## src/rtl/ccff_chain_loader_if.sv

```systemverilog
// Host configuration handshake and serial chain signals for ccff_chain_loader.
// slave is the loader's view; master is the host / chain side.
interface ccff_chain_loader_if #(
  parameter int WORD_W = 8
);
  logic              start;
  logic [WORD_W-1:0] cfg_data;
  logic              cfg_valid;
  logic              cfg_ready;
  logic              ccff_head;
  logic              shift_en;
  logic              ccff_tail;
  logic              busy;
  logic              done;
  logic              error;

  modport slave (
    input  start, cfg_data, cfg_valid, ccff_tail,
    output cfg_ready, ccff_head, shift_en, busy, done, error
  );

  modport master (
    output start, cfg_data, cfg_valid, ccff_tail,
    input  cfg_ready, ccff_head, shift_en, busy, done, error
  );
endinterface

```

## src/rtl/ccff_chain_loader.sv

```systemverilog
// Serialises host configuration words LSB-first into a CHAIN_LEN-bit flip-flop chain.
// Define CCFF_READBACK_EN to add a recirculating CRC-8 readback check (VERIFY/ERROR).
module ccff_chain_loader #(
  parameter int CHAIN_LEN = 67,
  parameter int WORD_W    = 8
) (
  input logic               prog_clk,
  input logic               pReset,
  ccff_chain_loader_if.slave bus
);

  localparam int CNT_W = $clog2(CHAIN_LEN + 1);
  localparam int SB_W  = $clog2(WORD_W + 1);
  localparam logic [CNT_W-1:0] LAST_BIT = CNT_W'(CHAIN_LEN - 1);
  localparam logic [SB_W-1:0]  FULL_WORD = SB_W'(WORD_W);

  typedef enum logic [2:0] {
    S_IDLE   = 3'd0,
    S_LOAD   = 3'd1,
`ifdef CCFF_READBACK_EN
    S_VERIFY = 3'd2,
    S_ERROR  = 3'd4,
`endif
    S_DONE   = 3'd3
  } state_t;

  state_t            state_q, state_d;
  logic [CNT_W-1:0]  cnt_q, cnt_d;
  logic [WORD_W-1:0] sreg_q, sreg_d;
  logic [SB_W-1:0]   sbits_q, sbits_d;
  logic              done_q, done_d;
  logic              ready_c, shift_c, head_c;

`ifdef CCFF_READBACK_EN
  logic              error_q, error_d;
  logic [7:0]        crc_load_q, crc_load_d;
  logic [7:0]        crc_ver_q, crc_ver_d;

  // Bit-serial CRC-8, polynomial x^8 + x^2 + x + 1, MSB-first register.
  function automatic logic [7:0] crc8_step(input logic [7:0] crc, input logic b);
    logic fb;
    fb = crc[7] ^ b;
    return {crc[6:0], 1'b0} ^ (fb ? 8'h07 : 8'h00);
  endfunction
`else
  logic unused_tail;
  assign unused_tail = bus.ccff_tail;
`endif

  always_comb begin
    state_d = state_q;
    cnt_d   = cnt_q;
    sreg_d  = sreg_q;
    sbits_d = sbits_q;
    done_d  = done_q;
    ready_c = 1'b0;
    shift_c = 1'b0;
    head_c  = 1'b0;
`ifdef CCFF_READBACK_EN
    error_d    = error_q;
    crc_load_d = crc_load_q;
    crc_ver_d  = crc_ver_q;
`endif
    case (state_q)
      S_LOAD: begin
        // Taking a new word while the last bit leaves keeps the stream bubble-free.
        ready_c = (sbits_q == '0) || ((sbits_q == SB_W'(1)) && (cnt_q < LAST_BIT));
        shift_c = (sbits_q != '0);
        head_c  = shift_c & sreg_q[0];
        if (shift_c) begin
          cnt_d   = cnt_q + CNT_W'(1);
          sreg_d  = sreg_q >> 1;
          sbits_d = sbits_q - SB_W'(1);
`ifdef CCFF_READBACK_EN
          crc_load_d = crc8_step(crc_load_q, sreg_q[0]);
`endif
        end
        if (ready_c && bus.cfg_valid) begin
          sreg_d  = bus.cfg_data;
          sbits_d = FULL_WORD;
        end
        if (shift_c && (cnt_q == LAST_BIT)) begin
          sbits_d = '0;
`ifdef CCFF_READBACK_EN
          cnt_d   = '0;
          state_d = S_VERIFY;
`else
          done_d  = 1'b1;
          state_d = S_DONE;
`endif
        end
      end
`ifdef CCFF_READBACK_EN
      S_VERIFY: begin
        // Recirculate tail into head so the chain image survives the readback.
        shift_c   = 1'b1;
        head_c    = bus.ccff_tail;
        cnt_d     = cnt_q + CNT_W'(1);
        crc_ver_d = crc8_step(crc_ver_q, bus.ccff_tail);
        if (cnt_q == LAST_BIT) begin
          if (crc_ver_d == crc_load_q) begin
            done_d  = 1'b1;
            state_d = S_DONE;
          end else begin
            error_d = 1'b1;
            state_d = S_ERROR;
          end
        end
      end
`endif
      default: begin
        if (bus.start) begin
          cnt_d   = '0;
          sbits_d = '0;
          done_d  = 1'b0;
          state_d = S_LOAD;
`ifdef CCFF_READBACK_EN
          error_d    = 1'b0;
          crc_load_d = 8'h00;
          crc_ver_d  = 8'h00;
`endif
        end
      end
    endcase
  end

  always_ff @(posedge prog_clk) begin
    if (!pReset) begin
      state_q <= S_IDLE;
      cnt_q   <= '0;
      sreg_q  <= '0;
      sbits_q <= '0;
      done_q  <= 1'b0;
`ifdef CCFF_READBACK_EN
      error_q    <= 1'b0;
      crc_load_q <= 8'h00;
      crc_ver_q  <= 8'h00;
`endif
    end else begin
      state_q <= state_d;
      cnt_q   <= cnt_d;
      sreg_q  <= sreg_d;
      sbits_q <= sbits_d;
      done_q  <= done_d;
`ifdef CCFF_READBACK_EN
      error_q    <= error_d;
      crc_load_q <= crc_load_d;
      crc_ver_q  <= crc_ver_d;
`endif
    end
  end

  // Gating with pReset stops a shift or handshake from landing on the reset edge.
  assign bus.cfg_ready = ready_c & pReset;
  assign bus.shift_en  = shift_c & pReset;
  assign bus.ccff_head = head_c & pReset;
  assign bus.done      = done_q;
`ifdef CCFF_READBACK_EN
  assign bus.busy  = (state_q == S_LOAD) || (state_q == S_VERIFY);
  assign bus.error = error_q;
`else
  assign bus.busy  = (state_q == S_LOAD);
  assign bus.error = 1'b0;
`endif

endmodule
```

## src/flat_wrapper.sv

```systemverilog
// flat-port wrapper written by rule: the top's interface ports become plain ports
module ccff_chain_loader_flat 
#(
  parameter int CHAIN_LEN = 67,
  parameter int WORD_W    = 8
)
  (prog_clk, pReset, bus_start, bus_cfg_data, bus_cfg_valid, bus_ccff_tail, bus_cfg_ready, bus_ccff_head, bus_shift_en, bus_busy, bus_done, bus_error);
  ccff_chain_loader_if #(.WORD_W(WORD_W)) bus_i ();
  input logic prog_clk;
  input logic pReset;
  input wire logic [$bits(bus_i.start)-1:0] bus_start;
  input wire logic [$bits(bus_i.cfg_data)-1:0] bus_cfg_data;
  input wire logic [$bits(bus_i.cfg_valid)-1:0] bus_cfg_valid;
  input wire logic [$bits(bus_i.ccff_tail)-1:0] bus_ccff_tail;
  output wire logic [$bits(bus_i.cfg_ready)-1:0] bus_cfg_ready;
  output wire logic [$bits(bus_i.ccff_head)-1:0] bus_ccff_head;
  output wire logic [$bits(bus_i.shift_en)-1:0] bus_shift_en;
  output wire logic [$bits(bus_i.busy)-1:0] bus_busy;
  output wire logic [$bits(bus_i.done)-1:0] bus_done;
  output wire logic [$bits(bus_i.error)-1:0] bus_error;
  assign bus_i.start = bus_start;
  assign bus_i.cfg_data = bus_cfg_data;
  assign bus_i.cfg_valid = bus_cfg_valid;
  assign bus_i.ccff_tail = bus_ccff_tail;
  assign bus_cfg_ready = bus_i.cfg_ready;
  assign bus_ccff_head = bus_i.ccff_head;
  assign bus_shift_en = bus_i.shift_en;
  assign bus_busy = bus_i.busy;
  assign bus_done = bus_i.done;
  assign bus_error = bus_i.error;
  ccff_chain_loader #(.CHAIN_LEN(CHAIN_LEN), .WORD_W(WORD_W)) u_core (.prog_clk(prog_clk), .pReset(pReset), .bus(bus_i));
endmodule
```

## config.mk

```make
export PLATFORM = ihp-sg13g2
export DESIGN_NAME = ccff_chain_loader_flat
export DESIGN_NICKNAME = d
export VERILOG_FILES = /design/src/rtl/ccff_chain_loader_if.sv /design/src/rtl/ccff_chain_loader.sv /design/src/flat_wrapper.sv
export SDC_FILE = /design/constraint.sdc
export NUM_CORES = 1
export LEC_CHECK = 0
export ABC_CLOCK_PERIOD_IN_PS = 1850
export BUFFER_PORTS_ARGS = -buffer_cell sg13g2_buf_2
export CAP_MARGIN = 20
export CORE_ASPECT_RATIO = 0.75
export CORE_UTILIZATION = 35
export DETAILED_ROUTE_END_ITERATION = 10
export GPL_TIMING_DRIVEN = 0
export PLACE_DENSITY = 0.58
export SLEW_MARGIN = 0
export SYNTH_ARGS = -nofsm -noshare
export SYNTH_HDL_FRONTEND = slang
export SYNTH_SLANG_ARGS = --single-unit
```

## constraint.sdc

```tcl
create_clock -name prog_clk -period 1.85 [get_ports prog_clk]
set_clock_uncertainty 0.15 [all_clocks]
set_input_delay 0 -clock prog_clk [delete_from_list [all_inputs] [get_ports prog_clk]]
set_output_delay 0 -clock prog_clk [all_outputs]
set_load 0.1 [all_outputs]
```

# After elaboration in Yosys (flattened, before gate mapping)
# Index checks and enable logic that the tools add are counted.
dict set report totals {
  input_bits 13
  elab_cells 49
  register_bits 23
  output_inout_bits 6
}
dict set report classes {
  n_addsub 2
  bitwise_logic 4
  reduce_logical 12
  magnitude_cmp 1
  n_mux 19
  n_eq_ne 6
}
# op n
set op_table {}
lappend op_table {{$mux 7} 3}
lappend op_table {{$mux 4} 5}
lappend op_table {{$mux 8} 2}
lappend op_table {{$mux 3} 3}
lappend op_table {{$reduce_and 2->1} 4}
lappend op_table {{$add 7x1->7 const B} 1}
lappend op_table {{$eq 7x7->1 const B} 1}
lappend op_table {{$lt 7x7->1 const B} 1}
lappend op_table {{$mux 1} 6}
lappend op_table {{$and 1x1->1} 4}
lappend op_table {{$eq 4x1->1 const B} 1}
lappend op_table {{$logic_not 4->1} 1}
lappend op_table {{$ne 2x1->1 const B} 2}
lappend op_table {{$ne 4x1->1 const B} 1}
lappend op_table {{$reduce_bool 2->1} 2}
lappend op_table {{$reduce_bool 4->1} 1}
lappend op_table {{$sub 4x1->4 const B} 1}
lappend op_table {{$eq 3x1->1 const B} 1}
lappend op_table {{$logic_and 1x1->1} 3}
lappend op_table {{$logic_or 1x1->1} 1}

# Depth between registers and ports, before layout
# Gate-level depths: netlist of the first run.
dict set report depth {
  word_depth 7
  ltp_mapped 6
  depth_no_buf 6
}

# Least setup slack after synthesis of the first run
# Ideal clock, no wire load.
dict set report synth_timing {
  path_kind {register -> output}
  from {register u_core.state_q[1]}
  to {output bus_ccff_head}
  stages_incl_launch_ff 4
  setup_slack_ns -0.493
  t_required_ns 1.700
  arrival_time_ns 2.193
  path_buffers 0
  path_cell_list {dfrbpq_1 nand2b_1 nor3_1 and2_1}
}
dict set report synth_between {
  elab_chain_len 3
}
# item line_no
set synth_rtl {}
lappend synth_rtl {{from (decl)} ccff_chain_loader.sv:27} ;# state_t state_q, state_d;
lappend synth_rtl {{from (signal assigned)} ccff_chain_loader.sv:140} ;# state_q <= state_d;
lappend synth_rtl {{$eq 3x1->1} ccff_chain_loader.sv:64} ;# case (state_q)
lappend synth_rtl {{$mux 1} ccff_chain_loader.sv:64}
lappend synth_rtl {{$and 1x1->1} ccff_chain_loader.sv:156} ;# assign bus.ccff_head = head_c & pReset;
lappend synth_rtl {{to (decl)} flat_wrapper.sv:16} ;# output wire logic [$bits(bus_i.ccff_head)-1:0] bus_ccff_head;
# No other way between the ends.

# Worst setup path in the final report of the first run
dict set report layout_timing {
  from {register u_core.sbits_q[1]}
  to {register u_core.sbits_q[1]}
}
dict set report layout_between {
  elab_chain_len 7
  word_cells_on_any_way 14
}
# item line_no
set layout_rtl {}
lappend layout_rtl {{from (decl)} ccff_chain_loader.sv:30} ;# logic [SB_W-1:0] sbits_q, sbits_d;
lappend layout_rtl {{from (signal assigned)} ccff_chain_loader.sv:143} ;# sbits_q <= sbits_d;
lappend layout_rtl {{branches (longest 7 deep; another with $sub 4x1->4)} --}
# Parallel ways; which one is timed is not known. The select of a mux whose other input is x is not followed.
# A chain may end at the register's enable or synchronous reset.

==> results.py, run 1 <==
metrics = {
    "status": {
        "status": "complete, no violations",
    },
    "synth": {
        "synth.top_cell.area_share": 0.455,
        "ys_seq_area_frac": 0.455,
        "synth_top_area_cell": "dfrbpq_1",
        "syn_avg_cell_area_um2": 15.1,
        "yosys_warnings": 1,
        "synth_cell_types": 27,
        "syn_area_um2": 2260,
        "netlist_instances": 150,
        "synthTopCellsByArea": "dfrbpq_1 46%, o21ai_1 6.4%, a21oi_1 6.0%, mux2_1 5.6%, inv_1 4.8%",
        "synth_seq_cells": 21,
    },
    "critical_path": {
        "crit_chain": "or4_1, buf_1, buf_2, a221oi_1, o21ai_1, a21oi_1, dlygate4sd3_1",
        "reg2reg_to": "u_core.sbits_q[1]",
        "crit_path_start_kind": "flip-flop",
        "rr_startpoint": "u_core.sbits_q[1]",
        "worstSetupPathType": "flip-flop to flip-flop",
        "reg2reg_depth": 7,
        "r2r_slack_ns": 0.11,
        "worst-path-buf-inv": 3,
        "crit_family": "buffers and inverters",
        "cp-end-kind": "flip-flop",
        "critPathMaxFanout": 8,
        "crit_arrival_ns": 1.66,
        "required_ns": 1.77,
        "crit_slowest_cell": "dlygate4sd3_1",
        "cp_slowest_stage_delay_ns": 0.38,
    },
    "clock_network": {
        "cts-root-buf": "buf_4",
        "cts_tree": "done",
        "path_clk_slew_ns": 0.04,
        "cts_buffer_depth": 2,
        "cts_made_buffers": 5,
        "clkSinkCount": 21,
        "clock_latency_ns": 0.19,
        "htree_levels": 2,
    },
    "grt": {
        "grt_overflow": 0,
        "groute.usage.overall": 0.0485,
        "grt_max_degree": 9,
        "grt_pass1_vias": 1264,
        "grt_pass1_wl_mm": 7.26,
        "antenna_found_initial": 0,
    },
    "sta": {
        "setup_ws_ns": 0.114,
        "drv_slew": 0,
        "worstMarginPinSlew_ns": 0.291,
        "min_period_over_period": 0.939,
        "min_period_ns": 1.74,
        "clock.fmax_mhz": 576,
        "finalSetupViolCount": 0,
        "max-slew-margin-rel": 0.884,
        "drv_fanout": 0,
        "final-hold-violation-count": 0,
    },
    "hold_path": {
        "holdPathStages": 5,
        "min_from": "bus_cfg_valid",
        "holdPathEnd": "u_core.sbits_q[3]",
        "hold_path.class": "input pin to flip-flop",
    },
    "power_and_ir_drop": {
        "pwr_density_cell_nw_per_um2": 353,
        "power.share.clock": 0.204,
        "swShare": 0.206,
        "vdd_drop_max_uv": 2290,
        "p_comb_frac": 0.158,
        "seqPwrFrac": 0.639,
        "internal-power_uw": 817,
        "total_power_mw": 1.03,
        "p_leak_nw": 221,
        "p_switching_uw": 213,
    },
    "placed_design": {
        "dp_hpwl_mm": 3.15,
        "pre_cts_slack_ns": 0.346,
        "place_area_um2": 2600,
        "portBuffers": 16,
        "place_inst": 192,
        "gp_congestion": 0.455,
    },
    "cells_and_area": {
        "nets": 226,
        "instances_no_fill": 214,
        "n_antenna_cell": 0,
        "final_area_um2": 2920,
        "n_fill_cell": 391,
        "final_util": 0.465,
        "drive_gt1_frac": 0.168,
        "syn_to_final_growth_pct": 29.0,
    },
    "route": {
        "drtIter0Drc": 72,
        "drtAntennaViolNets": 0,
        "wl_metal3_mm": 1.89,
        "routedWlPerCell_um": 20.2,
        "drc_errors": 0,
        "wl_metal4_um": 162,
        "post_drt_via_cell_ratio": 5.70,
        "wl_mm": 4.33,
        "wl_metal2_mm": 2.28,
        "drt-pass1-iter-count": 4,
        "via_count": 1219,
    },
    "floorplan": {
        "rows": 18,
        "tap_cells": 0,
        "coreArea_um2": 6270,
        "io_pins": 19,
        "die_area_um2": 13400,
        "start_util": 0.361,
        "die_h_um": 105,
        "die_w_um": 128,
    },
    "job": {
        "drv_cap": 0,
    },
}
worst min-delay path, cell delays in order:
cell	delay, ns
buf_2	0.06
o21ai_1	0.13
nor4_1	0.06
a21oi_1	0.05
a21oi_1	0.06
per-stage QoR:
step                hold slack, ns  setup TNS [ns]
detailed placement          0.0593               0
CTS                          0.109               0
finish                      0.0601               0
global route                0.0944        -0.00316
global placement            0.0598               0
floorplan                  -0.0341               0
metal layers:
metal,vias up,global-route usage,share of wire
Metal2,544,0.121,0.53
Metal5,-,0,0.00046
Metal3,35,0.0774,0.44
Metal4,2,0,0.037
Metal1,638,-,-
how the worst max path moves through the flow:
stage                           start           endpoint  cells past startpoint
floorplan           u_core.state_q[1]      bus_ccff_head                      3
global placement    u_core.sbits_q[1]   u_core.sreg_q[6]                      5
detailed placement  u_core.sbits_q[1]   u_core.sreg_q[6]                      6
CTS                 u_core.sbits_q[1]  u_core.sbits_q[1]                      8
global route        u_core.state_q[1]  u_core.sbits_q[1]                      8
finish              u_core.sbits_q[1]  u_core.sbits_q[1]                      7
logic make-up after synthesis:
group / Yosys count / share of synthesized area
DFF: 21 / 0.455
other: 2 / 0.00642
and+or+nand+nor: 50 / 0.218
muxes: 7 / 0.0562
buffers and inverters: 27 / 0.0706
AOI/OAI and AO/OA: 43 / 0.193
registers in the layout, summed over array words and instances (netlist names):
| register | flops |
|---|---|
| u_core.cnt_q | 7 |
| u_core.sbits_q | 4 |
| u_core.state_q | 2 |
| u_core.sreg_q | 8 |
power by group through the flow:
stage | clock [mW] | sequential, mW | combinational [mW]
5_1_grt | 0.238 | 0.660 | 0.178
6_report | 0.210 | 0.658 | 0.163
3_3_place_gp | 0 | 0.663 | 0.135
4_1_cts | 0.217 | 0.656 | 0.158
3_5_place_dp | 0 | 0.664 | 0.142
2_1_floorplan | 0 | 0.660 | 0.107
synth_stat cells:
| master | number |
|---|---|
| inv_2 | 1 |
| tiehi | 1 |
| nor2_1 | 13 |
| nor4_2 | 2 |
| nand4_1 | 2 |
| a221oi_1 | 1 |
| nand2b_1 | 2 |
| nor4_1 | 1 |
| nor2b_1 | 2 |
| nand3_1 | 3 |
| a22oi_1 | 3 |
| tielo | 1 |
| and2_1 | 4 |
| mux2_1 | 7 |
| buf_1 | 6 |
| nand3b_1 | 3 |
| inv_1 | 20 |
| dfrbpq_1 | 21 |
| nand2_1 | 4 |
| a21oi_2 | 4 |
| a21o_1 | 4 |
| o21ai_1 | 16 |
| nand2_2 | 1 |
| and4_1 | 3 |
| or4_1 | 2 |
| a21oi_1 | 15 |
| nor3_1 | 8 |
layout by cell type (no fill, tap or decap), types with 2 or more instances in the layout:
| cell type | instances |
|---|---|
| a21o_1 | 4 |
| a21oi_1 | 15 |
| a21oi_2 | 4 |
| a22oi_1 | 3 |
| and2_1 | 4 |
| and4_1 | 3 |
| buf_1 | 13 |
| buf_2 | 17 |
| buf_4 | 5 |
| dfrbpq_1 | 17 |
| dfrbpq_2 | 4 |
| dlygate4sd3_1 | 12 |
| inv_1 | 23 |
| mux2_1 | 7 |
| nand2_1 | 4 |
| nand3_1 | 3 |
| nand3b_1 | 3 |
| nand4_1 | 2 |
| nor2_1 | 13 |
| nor2b_1 | 2 |
| nor3_1 | 7 |
| nor4_2 | 2 |
| o21ai_1 | 16 |
| or4_1 | 2 |
| tiehi | 21 |
area by class of cell:
type / instances / area [µm²] / share of cell area
Clock buffer: 5 / 72.6 / 0.0249
Inverter: 21 / 116 / 0.0398
Clock inverter: 3 / 16.3 / 0.00560
Multi-Input combinational cell: 100 / 1070 / 0.367
Buffer: 6 / 43.5 / 0.0149
Tie cell: 22 / 160 / 0.0548
Sequential cell: 21 / 1040 / 0.355
Timing Repair Buffer: 36 / 401 / 0.138
what timing repair did:
| item | in CTS | in global routing |
|---|---|---|
| hold buffers | 12 | 0 |
| setup buffers | 0 | 2 |
| setup endpoints to repair | 0 | 2 |
| gates resized for setup | 0 | 6 |
| hold endpoints to repair | 14 | 0 |
No activity file was read; power rests on OpenSTA's default activity.
==> inputs of run 2 (changes only) <==
- PLACE_DENSITY: 0.58 -> not set
==> results.py, run 2 (same netlist as run 1, synthesis figures left out) <==
metrics = {
    "clock_network": {
        "cts_made_buffers": 5,
        "cts-root-buf": "buf_4",
        "cts_tree": "done",
        "htree_levels": 2,
        "clock_latency_ns": 0.19,
        "clkSinkCount": 21,
        "path_clk_slew_ns": 0.04,
        "cts_buffer_depth": 2,
    },
    "critical_path": {
        "startpoint": "u_core.sbits_q[0]",
        "worstSetupPathType": "flip-flop to flip-flop",
        "critPathMaxFanout": 8,
        "crit_path_start_kind": "flip-flop",
        "crit_chain": "or4_1, buf_1, buf_2, a221oi_1, o21ai_1, a21oi_1, dlygate4sd3_1",
        "crit_slowest_cell": "dlygate4sd3_1",
        "cp_slowest_stage_delay_ns": 0.38,
        "rr_startpoint": "u_core.sbits_q[0]",
        "required_ns": 1.78,
        "crit_arrival_ns": 1.69,
        "cp-end-kind": "flip-flop",
    },
    "placed_design": {
        "dp_hpwl_mm": 3.06,
        "place_inst": 192,
        "pre_cts_slack_ns": 0.345,
        "gp_congestion": 0.448,
        "portBuffers": 16,
    },
    "cells_and_area": {
        "top_register": "u_core.sreg_q",
        "multiInputGateArea_um2": 1070,
        "final_common_cell": "inv_1",
        "seq_area_um2": 1030,
        "instances_no_fill": 217,
        "final_cell_mix": "23 x inv_1, 21 x tiehi, 20 x dfrbpq_1, 17 x buf_2, 16 x o21ai_1",
        "n_fill_cell": 394,
        "drive_gt1_frac": 0.152,
        "reg.largest.list": "u_core.sreg_q (8), u_core.cnt_q (7), u_core.sbits_q (4)",
        "nets": 229,
        "syn_to_final_growth_pct": 30.1,
        "n_antenna_cell": 0,
        "largest_reg_flops": 8,
    },
    "floorplan": {
        "die_area_um2": 13400,
        "die_h_um": 105,
        "coreArea_um2": 6270,
        "io_pins": 19,
        "rows": 18,
        "start_util": 0.361,
        "die_w_um": 128,
        "tap_cells": 0,
    },
    "grt": {
        "grt_pass1_wl_mm": 7.02,
        "grt_overflow": 0,
        "antenna_found_initial": 0,
        "grt_max_degree": 9,
        "groute.usage.overall": 0.0471,
        "grt_pass1_vias": 1202,
    },
    "sta": {
        "tns_ns": 0,
        "max-slew-margin-rel": 0.880,
        "setup_ws_ns": 0.0906,
        "drv_fanout": 0,
        "worstMarginPinSlew_ns": 0.301,
        "min_period_ns": 1.76,
        "final-hold-violation-count": 0,
        "clock.fmax_mhz": 568,
        "whs_ns": 0.170,
        "min_period_over_period": 0.951,
        "finalSetupViolCount": 0,
        "drv_slew": 0,
    },
    "route": {
        "wl_metal2_mm": 2.38,
        "via_count": 1163,
        "post_drt_via_cell_ratio": 5.36,
        "wl_mm": 4.19,
        "drc_errors": 0,
        "routedWlPerCell_um": 19.3,
        "drt-pass1-iter-count": 4,
        "drtAntennaViolNets": 0,
        "wl_metal4_um": 63,
        "wl_metal3_mm": 1.74,
        "drtIter0Drc": 89,
    },
    "job": {
        "drv_cap": 0,
    },
    "hold_path": {
        "hold_path.class": "flip-flop to flip-flop",
        "min_from": "u_core.sreg_q[7]",
    },
    "power_and_ir_drop": {
        "vdd_drop_max_uv": 1320,
        "p_leak_nw": 221,
        "pwr_density_cell_nw_per_um2": 351,
        "total_power_mw": 1.03,
    },
    "status": {
        "status": "complete, no violations",
    },
}
[run 2: path summary, 6_finish.rpt]
| path | endpoint | slack (ns) | cells after the start |
|---|---|---|---|
| worst max-delay path | u_core.sbits_q[1] | 0.09 | 7 |
| worst min-delay path | u_core.sreg_q[7] | 0.17 | 2 |
| worst max register to register | u_core.sbits_q[1] | 0.09 | 7 |
| worst min register to register | u_core.sreg_q[7] | 0.17 | 2 |
[run 2: per-layer routing]
layer | share of wire | track usage | up-vias
Metal5 | 0 | 0 | -
Metal2 | 0.57 | 0.123 | 501
Metal4 | 0.015 | 0 | 0
Metal3 | 0.42 | 0.0711 | 18
Metal1 | - | - | 644
[run 2: area by class of cell]
type	count	share of cell area
clock inverter	3	0.00555
clock buffer	5	0.0247
multi-input combinational	100	0.364
sequential	21	0.350
timing repair buffer	39	0.147
tie	22	0.0543
inverter	21	0.0395
buffer	6	0.0148
[run 2: worst max-delay path: cells and delay by family, from the launching register on]
| family | cells | cell delay (ns) |
|---|---|---|
| compound gates | 3 | 0.43 |
| buf+inv | 3 | 0.60 |
| flops | 1 | 0.24 |
| simple gates | 1 | 0.22 |
[run 2: report_power, final]
group	internal (mW)	switching, mW	total [mW]
sequential	0.643	0.0136	0.656
combinational	0.0712	0.0933	0.164
clock	0.104	0.106	0.210
total	0.818	0.212	1.03
[run 2: stage by stage]
stage / instance area, µm² / util
finish: 2940 / 0.469
global route: 2940 / 0.469
CTS: 2900 / 0.463
detailed placement: 2600 / 0.415
global placement: 2560 / 0.408
floorplan: 2410 / -
[run 2: timing repair]
action / 4_1_cts / 5_1_grt
endpoints found under the hold margin: 15 / 0
gates resized for setup: 0 / 3
setup buffers: 0 / 4
endpoints found under the setup margin: 0 / 1
hold buffers: 13 / 0
==> inputs of run 3 (changes only) <==
==> constraint.sdc (replaced) <==
create_clock -name prog_clk -period 1.85 [get_ports prog_clk]
set_clock_uncertainty 0.15 [all_clocks]
set_input_delay 0.37 -clock prog_clk [delete_from_list [all_inputs] [get_ports prog_clk]]
set_output_delay 0.37 -clock prog_clk [all_outputs]
set_load 0.1 [all_outputs]
==> results.py, run 3 (same netlist as run 1, synthesis figures left out) <==
metrics = {
    "clock_network": {
        "cts_made_buffers": 5,
        "cts_buffer_depth": 2,
        "cts_tree": "done",
        "path_clk_slew_ns": 0.04,
        "clock_latency_ns": 0.19,
        "htree_levels": 2,
        "clkSinkCount": 21,
        "cts-root-buf": "buf_4",
    },
    "grt": {
        "use_metal2": 0.103,
        "groute.usage.overall": 0.0454,
        "grt_overflow": 0,
        "grt_pass1_wl_mm": 6.86,
        "top_usage_layer": "Metal2",
        "grt_max_degree": 9,
        "use_metal3": 0.0809,
        "grt_pass1_vias": 1152,
        "antenna_found_initial": 0,
        "grt_util_metal4": 0,
    },
    "route": {
        "post_drt_via_cell_ratio": 5.51,
        "drc_errors": 0,
        "drtIter0Drc": 62,
        "routedWlPerCell_um": 19.4,
        "drtAntennaViolNets": 0,
        "drt-pass1-iter-count": 4,
        "wl_metal4_um": 27,
        "wl_metal2_mm": 1.99,
        "via_count": 1113,
        "wl_metal3_mm": 1.91,
        "wl_mm": 3.92,
    },
    "power_and_ir_drop": {
        "vdd_drop_max_uv": 2410,
        "pwr_density_cell_nw_per_um2": 372,
        "p_leak_nw": 229,
    },
    "floorplan": {
        "rows": 18,
        "start_util": 0.361,
        "tap_cells": 0,
        "io_pins": 19,
        "die_w_um": 128,
        "die_area_um2": 13400,
        "die_h_um": 105,
        "coreArea_um2": 6270,
    },
    "cells_and_area": {
        "final_common_cell": "inv_1",
        "drive_gt1_frac": 0.158,
        "reg.largest.list": "u_core.sreg_q (8), u_core.cnt_q (7), u_core.sbits_q (4)",
        "n_antenna_cell": 0,
        "n_fill_cell": 411,
        "nets": 214,
        "final_cell_mix": "23 x inv_1, 21 x tiehi, 20 x dfrbpq_1, 16 x o21ai_1",
        "top_register": "u_core.sreg_q",
        "instances_no_fill": 202,
        "final_area_um2": 2710,
        "syn_to_final_growth_pct": 20.1,
        "largest_reg_flops": 8,
    },
    "sta": {
        "whs_ns": 0.154,
        "final-hold-violation-count": 0,
        "drv_fanout": 0,
        "max-slew-margin-rel": 0.888,
        "setup_ws_ns": 0.140,
        "clock.fmax_mhz": 585,
        "min_period_ns": 1.71,
        "drv_slew": 0,
        "worstMarginPinSlew_ns": 0.280,
        "min_period_over_period": 0.924,
        "rsz0062_at_grt": "no",
        "finalSetupViolCount": 0,
    },
    "hold_path": {
        "hold_path.class": "flip-flop to flip-flop",
        "min_from": "u_core.sreg_q[7]",
    },
    "placed_design": {
        "place_area_um2": 2610,
        "place_inst": 192,
        "gp_congestion": 0.448,
        "portBuffers": 16,
        "dp_hpwl_mm": 3.10,
        "pre_cts_slack_ns": 0.213,
    },
    "critical_path": {
        "worstSetupPathType": "flip-flop to output port",
        "critPathMaxFanout": 8,
        "cp-end-kind": "output port",
        "required_ns": 1.33,
        "startpoint": "u_core.state_q[1]",
        "crit_path_start_kind": "flip-flop",
        "crit_arrival_ns": 1.19,
        "rr_startpoint": "u_core.sbits_q[1]",
    },
    "status": {
        "status": "complete, no violations",
    },
    "job": {
        "drv_cap": 0,
    },
}
## run 3: cell count changes in the layout (fill, tap and decap cells not counted), sizes merged
cell and change:
buf -2, dlygate4sd3 -13
## run 3: critical path, stage by stage (launching register included)
cell      delay [ns]
dfrbpq_2        0.19
nand2b_1        0.19
inv_2           0.06
buf_1           0.18
and4_1          0.20
buf_4           0.17
## run 3: final timing paths
path / to / cells after the start / slack, ns
worst min register to register: u_core.sreg_q[7] / 2 / 0.15
worst max-delay path: bus_cfg_ready / 5 / 0.14
worst max register to register: u_core.sbits_q[0] / 7 / 0.33
worst min-delay path: u_core.sreg_q[7] / 2 / 0.15
## run 3: cell type report
cell class / count / area [µm²] / area share
Multi-Input combinational cell: 100 / 1070 / 0.393
Sequential cell: 21 / 1030 / 0.380
Timing Repair Buffer: 24 / 209 / 0.0769
Tie cell: 22 / 160 / 0.0588
Inverter: 21 / 116 / 0.0428
Clock buffer: 5 / 72.6 / 0.0267
Buffer: 6 / 43.5 / 0.0160
Clock inverter: 3 / 16.3 / 0.00602
## run 3: power by group
| group | internal, mW | switching, mW |
|---|---|---|
| Combinational | 0.0544 | 0.0884 |
| Clock | 0.105 | 0.107 |
| Sequential | 0.642 | 0.0137 |
| Total | 0.801 | 0.210 |
## run 3: metrics by stage
stage | utilization | setup TNS [ns] | power, mW
3_3_place_gp | 0.409 | 0 | 0.799
6_report | 0.433 | 0 | 1.01
5_1_grt | 0.433 | 0 | 1.06
2_1_floorplan | - | -0.142 | 0.767
4_1_cts | 0.430 | 0 | 1.02
3_5_place_dp | 0.416 | 0 | 0.805
## run 3: routing by layer
metal,share of wire,vias up
Metal2,0.51,492
Metal4,0.0069,0
Metal1,-,613
Metal3,0.49,8
Metal5,0,-
## run 3: repair_timing
item                                    in CTS  in global routing
hold buffers                                 0                  0
endpoints found under the setup margin       0                  1
gates resized for setup                      0                  1
hold endpoints to repair                     0                  0
setup buffers                                0                  2
